===== src/rtl/dmem_dump_ctrl_pkg.sv =====
// Shared definitions for the data-memory dump controller: FSM state codes
// and word/byte sizing helpers.
package dmem_dump_ctrl_pkg;

   typedef logic [2:0] state_t;

   localparam state_t S_IDLE  = 3'd0;
   localparam state_t S_READ  = 3'd1;
   localparam state_t S_LATCH = 3'd2;
   localparam state_t S_SEND  = 3'd3;
   localparam state_t S_WAIT  = 3'd4;
   localparam state_t S_DONE  = 3'd5;

   localparam int LEN_DATA_DFLT  = 32;
   localparam int BYTES_PER_WORD = LEN_DATA_DFLT / 8;

   // Counter width that stays legal when only one value is needed.
   function automatic int cnt_width(input int n);
      return (n > 1) ? $clog2(n) : 1;
   endfunction

endpackage


===== src/rtl/dump_byte_serializer.sv =====
// Holds one memory word and streams it MSB byte first as registered
// tx_start/tx_data pulses, one byte per send request.
module dump_byte_serializer
   import dmem_dump_ctrl_pkg::*;
#(
   parameter int N_BYTES = BYTES_PER_WORD
) (
   input  logic                 clk,
   input  logic                 reset,
   input  logic                 load_i,
   input  logic                 next_i,
   input  logic                 send_i,
   input  logic [8*N_BYTES-1:0] data_i,
   output logic                 last_o,
   output logic                 tx_start_o,
   output logic [7:0]           tx_data_o
);

   localparam int W      = 8 * N_BYTES;
   localparam int BCNT_W = cnt_width(N_BYTES);

   logic [W-1:0]      word_q, word_d;
   logic [BCNT_W-1:0] bcnt_q, bcnt_d;
   logic              tx_start_q;
   logic [7:0]        tx_data_q, tx_data_d;

   assign last_o     = (bcnt_q == BCNT_W'(N_BYTES - 1));
   assign tx_start_o = tx_start_q;
   assign tx_data_o  = tx_data_q;

   // NOTE: every signal written here gets a default first so no latch is inferred.
   always_comb begin
      word_d = word_q;
      bcnt_d = bcnt_q;
      if (load_i) begin
         word_d = data_i;
         bcnt_d = '0;
      end else if (next_i) begin
         word_d = word_q << 8;
         if (!last_o) bcnt_d = bcnt_q + BCNT_W'(1);
      end
      // The byte is taken from the word as it will be after this edge, so it
      // lines up with the cycle the FSM spends in SEND.
      tx_data_d = send_i ? word_d[W-1 -: 8] : 8'h00;
   end

   // NOTE: sequential state uses non-blocking assignments only.
   always_ff @(posedge clk) begin
      if (reset) begin
         word_q     <= '0;
         bcnt_q     <= '0;
         tx_start_q <= 1'b0;
         tx_data_q  <= 8'h00;
      end else begin
         word_q     <= word_d;
         bcnt_q     <= bcnt_d;
         tx_start_q <= send_i;
         tx_data_q  <= tx_data_d;
      end
   end

endmodule


===== src/rtl/dmem_dump_ctrl.sv =====
// Shares the data-memory port between the CPU MEM stage and a UART dump
// sequencer that streams every memory word as bytes while the CPU is halted.
module dmem_dump_ctrl
   import dmem_dump_ctrl_pkg::*;
#(
   parameter int LEN_DATA  = LEN_DATA_DFLT,
   parameter int RAM_DEPTH = 256,
   parameter int ADDR_W    = 8
) (
   input  logic                clk,
   input  logic                reset,
   input  logic [ADDR_W-1:0]   cpu_addr,
   input  logic [LEN_DATA-1:0] cpu_wdata,
   input  logic                cpu_wr,
   input  logic                cpu_rd,
   output logic [LEN_DATA-1:0] cpu_rdata,
   output logic [ADDR_W-1:0]   mem_addr,
   output logic [LEN_DATA-1:0] mem_wdata,
   output logic                mem_wr,
   output logic                mem_rd,
   input  logic [LEN_DATA-1:0] mem_rdata,
   input  logic                cpu_halted,
   input  logic                dump_start,
   output logic [7:0]          tx_data,
   output logic                tx_start,
   input  logic                tx_done,
   output logic                dump_busy,
   output logic                dump_done
);

   localparam logic [ADDR_W-1:0] LAST_IDX = ADDR_W'(RAM_DEPTH - 1);

   state_t            state_q, state_d;
   logic [ADDR_W-1:0] idx_q, idx_d;
   logic              dump_busy_q, dump_done_q;
   logic              ser_load, ser_next, ser_last;

   assign cpu_rdata = mem_rdata;
   assign dump_busy = dump_busy_q;
   assign dump_done = dump_done_q;

   always_ff @(posedge clk) begin
      if (reset) begin
         state_q     <= S_IDLE;
         idx_q       <= '0;
         dump_busy_q <= 1'b0;
         dump_done_q <= 1'b0;
      end else begin
         state_q     <= state_d;
         idx_q       <= idx_d;
         dump_busy_q <= (state_d != S_IDLE);
         dump_done_q <= (state_d == S_DONE);
      end
   end

   always_comb begin
      state_d  = state_q;
      idx_d    = idx_q;
      ser_load = 1'b0;
      ser_next = 1'b0;
      case (state_q)
         S_IDLE: begin
            if (dump_start && cpu_halted) begin
               idx_d   = '0;
               state_d = S_READ;
            end
         end
         S_READ:  state_d = S_LATCH;
         S_LATCH: begin
            ser_load = 1'b1;
            state_d  = S_SEND;
         end
         S_SEND:  state_d = S_WAIT;
         S_WAIT: begin
            if (tx_done) begin
               ser_next = 1'b1;
               // Terminal test precedes the increment so idx never wraps.
               if (!ser_last)             state_d = S_SEND;
               else if (idx_q == LAST_IDX) state_d = S_DONE;
               else begin
                  idx_d   = idx_q + ADDR_W'(1);
                  state_d = S_READ;
               end
            end
         end
         S_DONE:  state_d = S_IDLE;
         default: state_d = S_IDLE;
      endcase
   end

   always_comb begin
      if (state_q == S_IDLE) begin
         mem_addr  = cpu_addr;
         mem_wdata = cpu_wdata;
         mem_wr    = cpu_wr;
         mem_rd    = cpu_rd;
      end else begin
         mem_addr  = idx_q;
         mem_wdata = '0;
         mem_wr    = 1'b0;
         mem_rd    = (state_q == S_READ);
      end
   end

   dump_byte_serializer #(
      .N_BYTES (LEN_DATA / 8)
   ) u_serializer (
      .clk        (clk),
      .reset      (reset),
      .load_i     (ser_load),
      .next_i     (ser_next),
      .send_i     (state_d == S_SEND),
      .data_i     (mem_rdata),
      .last_o     (ser_last),
      .tx_start_o (tx_start),
      .tx_data_o  (tx_data)
   );

endmodule

===== config.mk =====
export PLATFORM = asap7
export DESIGN_NAME = dmem_dump_ctrl
export DESIGN_NICKNAME = d
export VERILOG_FILES = /design/src/rtl/dmem_dump_ctrl_pkg.sv /design/src/rtl/dump_byte_serializer.sv /design/src/rtl/dmem_dump_ctrl.sv
export SDC_FILE = /design/constraint.sdc
export NUM_CORES = 1
export LEC_CHECK = 0
export ABC_AREA = 1
export BUFFER_PORTS_ARGS = -buffer_cell BUFx2_ASAP7_75t_R
export CELL_PAD_IN_SITES_DETAIL_PLACEMENT = 0
export CELL_PAD_IN_SITES_GLOBAL_PLACEMENT = 1
export CORE_MARGIN = 1
export CORE_UTILIZATION = 40
export CORNER = BC
export DETAILED_ROUTE_END_ITERATION = 16
export PLACE_DENSITY_LB_ADDON = 0.1
export SLEW_MARGIN = 10
export SYNTH_ARGS = -nofsm -noshare
export SYNTH_HDL_FRONTEND = slang
export SYNTH_HIERARCHICAL = 1
export SYNTH_MINIMUM_KEEP_SIZE = 0
export SYNTH_SLANG_ARGS = --single-unit

===== constraint.sdc =====
# times in ps, capacitances in fF
create_clock -name clk -period 379 [get_ports clk]
set_input_delay 37.9 -clock clk [delete_from_list [all_inputs] [get_ports clk]]
set_output_delay 37.9 -clock clk [all_outputs]
set_load 1 [all_outputs]

### Word level (Yosys, flattened, before mapping)

Index checks and enable logic that the tools add are counted.

| storage, ports and cells | value |
|---|---|
| register bits after elaboration | 56 |
| bits of input ports | 79 |
| output and inout port bits | 85 |
| word-level logic and storage cells | 53 |

| operators by class | value |
|---|---|
| $add $sub $neg | 2 |
| eq/ne operators | 12 |
| mux-type cells | 19 |
| bitwise logic cells | 2 |
| reductions and logical operators | 9 |

Operator list:

| kind | count |
|---|---|
| 32-bit 2-to-1 mux | 3 |
| 8-bit 2-to-1 mux | 5 |
| 8-bit case mux with 2 select lines | 1 |
| 3-bit case mux with 5 select lines | 1 |
| 3-bit 2-to-1 mux | 4 |
| 3-bit by 2-bit equality test with 1-bit output (second input constant) | 3 |
| 8-bit by 1-bit adder with 8-bit output (second input constant) | 1 |
| 8-bit equality test (second input constant) | 1 |
| 2-bit != test (second input constant) | 4 |
| 3-bit equality test (second input constant) | 2 |
| 1-bit 2-to-1 mux | 5 |
| 5-bit AND reduction | 1 |
| 2-bit nonzero test | 2 |
| 2-bit OR reduction | 2 |
| 3-bit by 1-bit equality test with 1-bit output (second input constant) | 1 |
| 3-bit logical NOT | 1 |
| 3-bit nonzero test | 1 |
| 2-bit by 1-bit adder with 2-bit output (second input constant) | 1 |
| 2-bit equality test (second input constant) | 1 |
| 1-bit inverter | 2 |
| 2-bit AND reduction | 1 |
| 1-bit logical AND | 1 |

### Longest topological paths before layout

Gate-level depths: netlist of the first run.

| logic depth | value |
|---|---|
| word-level depth | 8 |
| depth in mapped cells | 10 |
| depth with buffers taken out | 8 |

### Modules after synthesis

The synthesis of the first run kept the hierarchy.

By module, submodules not included:

| module | instances | cells each | area an instance (um2) | sequential area each (um2) |
|---|---|---|---|---|
| dump_byte_serializer | 1 | 232 | 29.860 | 12.539 |
| dmem_dump_ctrl | 1 | 205 | 20.966 | 3.791 |

### Least setup slack after synthesis of the first run

Ideal clock, no wire load.

| path | value |
|---|---|
| path kind | register to register |
| start point | reg state_q[0] |
| end point | reg u_serializer.word_q[14] |
| library setup time | 11.6 ps |
| data arrival time | 200.6 ps |
| data required time | 367.4 ps |
| slack | 166.7 ps |
| stages on the path, launching flop included | 11 |
| buffers on the path | 2 |
| clock period less this slack | 212.3 ps |
| cells stage by stage | DFFHQNx1 -> BUFx6f -> NAND2x1 -> NOR2x1 -> NAND2x1 -> INVx1 -> INVx2 -> NOR2x2 -> BUFx6f -> AOI21x1 -> AOI21x1 |

| between the ends | value |
|---|---|
| word-level cells in the longest chain between the ends | 3 |
| elaborated cells between the ends (all ways) | 6 |
| those cells by class | 2 x eq/ne; 3 x mux; 1 x reduce/logical |

RTL lines:

| item | line | text |
|---|---|---|
| start: declaration | dmem_dump_ctrl.sv:33 | `state_t state_q, state_d;` |
| start signal: assignment | dmem_dump_ctrl.sv:49 | `state_q <= state_d;` |
| 3-bit equality test | dmem_dump_ctrl.sv:61 | `case (state_q)` |
| 1-bit 2-to-1 mux | dmem_dump_ctrl.sv:61 |  |
| net ser_next | dmem_dump_ctrl.sv:36 | `logic ser_load, ser_next, ser_last;` |
| 2-bit nonzero test (no source line) | n/a |  |
| end signal: assignment | dump_byte_serializer.sv:55 | `word_q <= word_d;` |
| end: declaration | dump_byte_serializer.sv:22 | `logic [W-1:0] word_q, word_d;` |

The timed path passes the listed nets, and every way through them passes these cells.
A chain may end at the register's enable or synchronous reset.

### Worst setup path in the final report of the first run

| path | value |
|---|---|
| start point | reg state_q[2] |
| end point | reg u_serializer.word_q[7] |

| between the ends | value |
|---|---|
| word-level cells in the longest chain between the ends | 3 |
| elaborated cells between the ends (all ways) | 6 |
| those cells by class | 2 x eq/ne; 3 x mux; 1 x reduce/logical |

RTL lines:

| item | line |
|---|---|
| 3-bit by 2-bit equality test with 1-bit output * | dmem_dump_ctrl.sv:61 |
| 1-bit 2-to-1 mux * | dmem_dump_ctrl.sv:61 |
| net ser_load | dmem_dump_ctrl.sv:36 |
| 32-bit 2-to-1 mux or 2-bit nonzero test (tied branches) | n/a |

The timed path passes the listed nets; every way through them passes the cells marked *.

==> out/metrics.cfg, run 1 <==
[run_status]
outcome = complete, no violations

[min_path]
hold_end = u_serializer/word_q[6]
holdCritStartpoint = mem_rdata[6]
hold_path_depth = 3
holdCritPathClass = input port to register

[clocking]
cts_setup_buffers = 0
clock_latency_ps = 45
path_clk_slew_ps = 24
numCtsBuffers = 5
cts.sinks = 56
tritoncts = built
cts_hold_buf = 0
clk_path_buf_depth = 2
cts-root-buf = BUFx4
htreeDepth = 2
cts_resized = 0

[final_layout]
fin_util = 0.496
drive_gt1_frac = 0.394
multi_input_area_um2 = 26.8
area_growth_pct = 21.4
seq_area_um2 = 16.3
final_nets = 631
antennaDiodeCount = 0
fillers = 715

[routing]
wl_mm = 1.06
drt_iter0_markers = 48
viasPerCell = 6.02
drc = 0
post_drt_wl_per_cell_um = 1.67
first_pass_iters = 3
vias = 3825
ant_nets = 0

[setup_path]
max_stage_delay_ps = 67
critPathRequiredTime_ps = 422
rr_worst_depth = 7
arrival_ps = 318
r2r_setup_slack_ps = 104
r2r_start = state_q[2]
path_max_fanout = 39
critPathKind = register to register
critPathBufInv = 2
cpMaxStageDelayCell = NOR2x2
start_kind = register
cp_cell_sequence = BUFx3 > NAND2x2 > NOR2x1 > BUFx3 > NOR2x2 > AOI22x1 > NOR2x1
cp_top_family = simple AND/OR/NAND/NOR gates
end_kind = register
r2r-end = u_serializer/word_q[7]

[synthesis]
avgSynthCellArea_um2 = 0.116
synth_cell_types = 27
syn_area_um2 = 50.8
synth_cells = 437
yosysSeqAreaShare = 0.321
ys_ff_latch = 56
syn_nets = 516
async_reset_ff_frac = 0
ys_warn_count = 33
synthFlopType = DFFHQNx1

[place]
port_buffers = 163
place_ws_ps = 104
finalWeightedCongestion = 0.526
hpwl_um = 835

[die]
initial_core_util = 0.409
num_rows = 41
die_y_um = 13.3
core_area_um2 = 124
die_area_um2 = 176
die_w_um = 13.3
io_pins = 164

[grt]
grt-ovfl-total = 0
grt_pass1_vias = 3868
grt_usage = 0.0739
grt_pass1_wl_mm = 1.73
grt_max_degree = 40

[sta]
rsz0062_at_grt = false
finalCritPeriodShare = 0.727
hold_viol = 0
worstMarginPinSlew_ps = 116
drv_slew = 0
setup_slack_ps = 104
relSlewSlack = 0.638
max_freq_mhz = 3630
setup_viol = 0
tns_ps = 0
period_minus_slack_ps = 275
whs_ps = 4.08
clock_skew_ps = 3.29

[power_and_ir_drop]
power.density_nw_per_um2 = 9100
vdd_drop_max_uv = 3640
static-leakage-power_nw = 38.3

[job]
cap_violations = 0

sequential cells by signal (all words and copies together), names as in the netlist:
name,cells
u_serializer/word_q,32
idx_q,8
u_serializer/tx_start_o,1
u_serializer/tx_data_o,8
state_q,3
dump_done,1
dump_busy,1
u_serializer/bcnt_q,2
logic make-up after synthesis:
| group | after synthesis | share of synthesized area |
|---|---|---|
| flops | 56 | 0.321 |
| xor+xnor | 3 | 0.00947 |
| compound gates | 97 | 0.223 |
| buf+inv | 120 | 0.151 |
| simple gates | 161 | 0.295 |
cells in the mapped netlist (2+ instances only):
cell / number / share of area
NOR2x2: 4 / 0.011
DFFHQNx1: 56 / 0.32
BUFx3: 3 / 0.0052
INVx1: 57 / 0.049
AOI21x1: 62 / 0.14
XOR2x2: 2 / 0.0063
OR2x2: 2 / 0.0034
BUFx6f: 6 / 0.017
OA21x2: 10 / 0.020
OAI21x1: 14 / 0.032
AND3x1: 4 / 0.0069
BUFx2: 50 / 0.072
INVx2: 2 / 0.0023
AND2x2: 18 / 0.031
AND4x1: 33 / 0.066
AO21x1: 2 / 0.0034
AOI22x1: 8 / 0.023
NOR2x1: 47 / 0.081
NAND2x1: 49 / 0.084
cells in the final DEF, fill, tap and decap left out:
master,instances
NAND2x1,49
INVx1,57
NAND3x1,1
OR4x1,1
AO21x1,2
NAND2x2,1
BUFx24,1
BUFx4f,1
OA211x2,1
AOI21x1,62
INVx4,1
BUFx2,164
BUFx4,5
AOI22x1,8
AND2x2,18
OAI21x1,14
OR2x2,2
XNOR2x2,1
NOR3x1,1
XOR2x2,2
NOR2x1,47
OA21x2,10
DFFHQNx1,56
AND3x1,4
BUFx3,5
NOR2x2,4
AND4x1,33
INVx2,2
how the worst max path moves through the flow:
stage | start | endpoint | cells after the start
6_report | state_q[2] | u_serializer/word_q[7] | 7
5_1_grt | state_q[2] | u_serializer/word_q[2] | 7
4_1_cts | state_q[1] | mem_addr[1] | 6
3_5_place_dp | state_q[2] | u_serializer/word_q[5] | 7
3_3_place_gp | state_q[2] | u_serializer/word_q[5] | 7
2_1_floorplan | state_q[0] | u_serializer/word_q[14] | 10
metal layers:
metal	track usage	up-vias	wire length, um	part of all wire
M5	0.0369	2	87	0.082
M7	0	-	0	0
M4	0.0289	109	91	0.086
M1	-	1600	-	-
M3	0.147	216	486	0.46
M2	0.150	1898	392	0.37
M6	0	0	0	0
where the power goes:
group / switching (mW) / total, mW / internal, mW / leakage [nW]
combinational: 0.0879 / 0.171 / 0.0834 / 28.1
clock: 0.0731 / 0.150 / 0.0767 / 0.968
sequential: 0.00395 / 0.240 / 0.237 / 9.21
total: 0.165 / 0.562 / 0.397 / 38.3
area by class of cell:
type / instances / area share
timing repair buffer: 168 / 0.200
sequential: 56 / 0.265
multi-input combinational: 261 / 0.435
tap: 82 / 0.0387
clock buffer: 8 / 0.0184
inverter: 60 / 0.0437
metrics by stage:
stage                     std cells  cell area [um^2]  power [mW]
after global routing            635              61.7       0.579
after floorplan                 437              50.8       0.374
after detailed placement        627              60.6       0.423
after global placement          627              60.6       0.423
after CTS                       635              61.7       0.566
final                           635              61.7       0.562
worst min-delay path, stage by stage:
cell and delay [ps]:
BUFx2 12, AOI22x1 7, NOR2x1 6
No activity file was read; power rests on OpenSTA's default activity.
==> run 2, diff against run 1 <==
--- a/config.mk
+++ b/config.mk
@@ -10,7 +10,7 @@
 export CELL_PAD_IN_SITES_DETAIL_PLACEMENT = 0
 export CELL_PAD_IN_SITES_GLOBAL_PLACEMENT = 1
 export CORE_MARGIN = 1
-export CORE_UTILIZATION = 40
+export CORE_UTILIZATION = 37
 export CORNER = BC
 export DETAILED_ROUTE_END_ITERATION = 16
 export PLACE_DENSITY_LB_ADDON = 0.1
==> constraint.sdc (replaced) <==
# times in ps, capacitances in fF
create_clock -name clk -period 260 [get_ports clk]
set_input_delay 26 -clock clk [delete_from_list [all_inputs] [get_ports clk]]
set_output_delay 26 -clock clk [all_outputs]
set_load 1 [all_outputs]
==> out/metrics.cfg, run 2 (synthesis results as in run 1) <==
[run_status]
outcome = complete, no violations  ; unchanged

[die]
initial_core_util = 0.375  ; was 0.409
die_w_um = 13.7  ; was 13.3 um
core_area_um2 = 135  ; was 124 um^2
io_pins = 164  ; unchanged
die_y_um = 13.7  ; was 13.3 um
num_rows = 43  ; was 41
die_area_um2 = 188  ; was 176 um^2

[final_layout]
fin_util = 0.466  ; was 0.496
top_register = u_serializer/word_q  ; unchanged
multi_input_area_um2 = 26.8  ; unchanged
largest_reg_flops = 32  ; unchanged
antennaDiodeCount = 0  ; unchanged
seq_area_um2 = 16.3  ; unchanged
fillers = 755  ; was 715
instances_no_fill = 659  ; was 635
final_nets = 651  ; was 631
final_cell_mix = 179 x BUFx2, 62 x AOI21x1, 57 x INVx1, 56 x DFFHQNx1, 49 x NAND2x1  ; was 164 x BUFx2, 62 x AOI21x1, 57 x INVx1, 56 x DFFHQNx1, 49 x NAND2x1
drive_gt1_frac = 0.415  ; was 0.394
layout_commonest_cell = BUFx2  ; unchanged
area_growth_pct = 24.2  ; was 21.4%

[power_and_ir_drop]
static-leakage-power_nw = 39.2  ; was 38.3 nW
seqPwrFrac = 0.446  ; was 0.428
total_power_uw = 788  ; was 562 uW
power.density_nw_per_um2 = 12500  ; was 9100 nW/um^2
clkPwrFrac = 0.230  ; was 0.267
p_int_uw = 535  ; was 397 uW
vdd_drop_max_uv = 3520  ; was 3640 uV
p_comb_frac = 0.324  ; was 0.305
switching_share = 0.321  ; was 0.294
p_sw_uw = 253  ; was 165 uW

[min_path]
hold_end = u_serializer/word_q[12]  ; was u_serializer/word_q[6]
hold_path_depth = 4  ; was 3
holdCritStartpoint = mem_rdata[12]  ; was mem_rdata[6]
holdCritPathClass = input port to register  ; unchanged

[setup_path]
r2r_setup_slack_ps = 27  ; was 104 ps
cp_cell_sequence = BUFx6f > NAND2x2 > OR2x2 > BUFx3 > NAND2x1 > OA21x2 > BUFx2  ; was BUFx3 > NAND2x2 > NOR2x1 > BUFx3 > NOR2x2 > AOI22x1 > NOR2x1
start_kind = register  ; unchanged
rr_worst_depth = 8  ; was 7
arrival_ps = 220  ; was 318 ps
cpMaxStageDelayCell = DFFHQNx1  ; was NOR2x2
critPathRequiredTime_ps = 234  ; was 422 ps
r2r-end = u_serializer/word_q[10]  ; was u_serializer/word_q[7]
critPathKind = register to primary output  ; was register to register
max_stage_delay_ps = 46  ; was 67 ps
path_max_fanout = 36  ; was 39
r2r_start = state_q[1]  ; was state_q[2]
end_kind = primary output  ; was register

[sta]
relSlewSlack = 0.675  ; was 0.638
tns_ps = 0  ; unchanged
rsz0062_at_grt = false  ; unchanged
drv_slew = 0  ; unchanged
setup_viol = 0  ; unchanged
finalCritPeriodShare = 0.946
worstMarginPinSlew_ps = 104  ; was 116 ps
max_freq_mhz = 4060
clock_skew_ps = 2.73  ; was 3.29 ps
period_minus_slack_ps = 246
hold_viol = 0  ; unchanged

[job]
cap_violations = 0  ; unchanged

[clocking]
path_clk_slew_ps = 25  ; was 24 ps
htreeDepth = 2  ; unchanged
cts.sinks = 56  ; unchanged
cts_resized = 0  ; unchanged
clock_latency_ps = 45  ; about the same
cts-root-buf = BUFx4  ; unchanged
cts_setup_buffers = 0  ; unchanged
numCtsBuffers = 5  ; unchanged
clk_path_buf_depth = 2  ; unchanged
tritoncts = built  ; unchanged
cts_hold_buf = 16  ; was 0

[routing]
ant_nets = 0  ; unchanged
vias = 3807  ; was 3825
post_drt_wl_per_cell_um = 1.59  ; was 1.67 um
wl_mm = 1.05  ; was 1.06 mm
viasPerCell = 5.78  ; was 6.02
drt_iter0_markers = 40  ; was 48
first_pass_iters = 4  ; was 3
drc = 0  ; unchanged

[grt]
m2_usage = 0.147  ; was 0.150
use_m3 = 0.136  ; was 0.147
grt-ovfl-total = 0  ; unchanged
grt_pass1_vias = 3854  ; was 3868
use_m4 = 0.0271  ; was 0.0289
grt_most_used_layer = M2  ; unchanged
grt_max_degree = 37  ; was 40
grt_usage = 0.0700  ; was 0.0739
grt_pass1_wl_mm = 1.76  ; was 1.73 mm

[place]
port_buffers = 163  ; unchanged
finalWeightedCongestion = 0.551  ; was 0.526
place_inst = 635  ; was 627
hpwl_um = 828  ; was 835 um

==> run 2: cell count changes in the layout (fill, tap and decap cells not counted), sizes merged <==
cell and delta:
BUF +18, INV +2
==> run 2: how the worst max path moves through the flow <==
| stage | startpoint | endpoint | slack, ps | depth (start not counted) |
|---|---|---|---|---|
| finish | state_q[0] | mem_addr[2] | 14 | 7 |
| global route | state_q[0] | mem_addr[2] | 4 | 7 |
| CTS | state_q[0] | mem_addr[2] | 10 | 7 |
| detailed placement | state_q[1] | u_serializer/word_q[21] | 26 | 8 |
| global placement | state_q[1] | u_serializer/word_q[12] | 30 | 8 |
| floorplan | state_q[0] | u_serializer/word_q[14] | 48 | 10 |
==> run 2: area by class of cell <==
type | instances | share of cell area
inverters | 60 | 0.0427
repair buffers | 188 | 0.220
multi-input cells | 261 | 0.425
clock inverters | 2 | 0.00370
well taps | 86 | 0.0397
flip-flops and latches | 56 | 0.259
clock buffers | 6 | 0.00993
==> run 2: power groups by stage <==
stage / sequential [mW] / clock, mW / combinational (mW)
finish: 0.352 / 0.181 / 0.255
CTS: 0.352 / 0.186 / 0.259
global placement: 0.365 / 0 / 0.253
floorplan: 0.364 / 0 / 0.181
global route: 0.352 / 0.194 / 0.270
detailed placement: 0.365 / 0 / 0.253
==> run 2: metrics by stage <==
stage	area (um^2)	setup slack, ps	hold WS (ps)
6_report	63.1	14.0	3.07
5_1_grt	63.1	3.87	1.37
4_1_cts	63.1	9.66	2.05
3_5_place_dp	61.1	25.9	41.5
3_3_place_gp	61.1	30.5	40.4
2_1_floorplan	50.8	47.7	28.3
==> run 2: critical path, delay by kind of cell (launching register included) <==
kind / cells / cell delay [ps]
buf+inv: 3 / 61
flops: 1 / 46
simple gates: 3 / 44
compound gates: 1 / 17
==> run 2: layer usage <==
layer / routed length, um / vias to the layer above / share of wire
M1: - / 1640 / -
M2: 407 / 1859 / 0.39
M3: 484 / 213 / 0.46
M4: 84 / 95 / 0.080
M5: 72 / 0 / 0.069
M6: 0 / 0 / 0
M7: 0 / - / 0
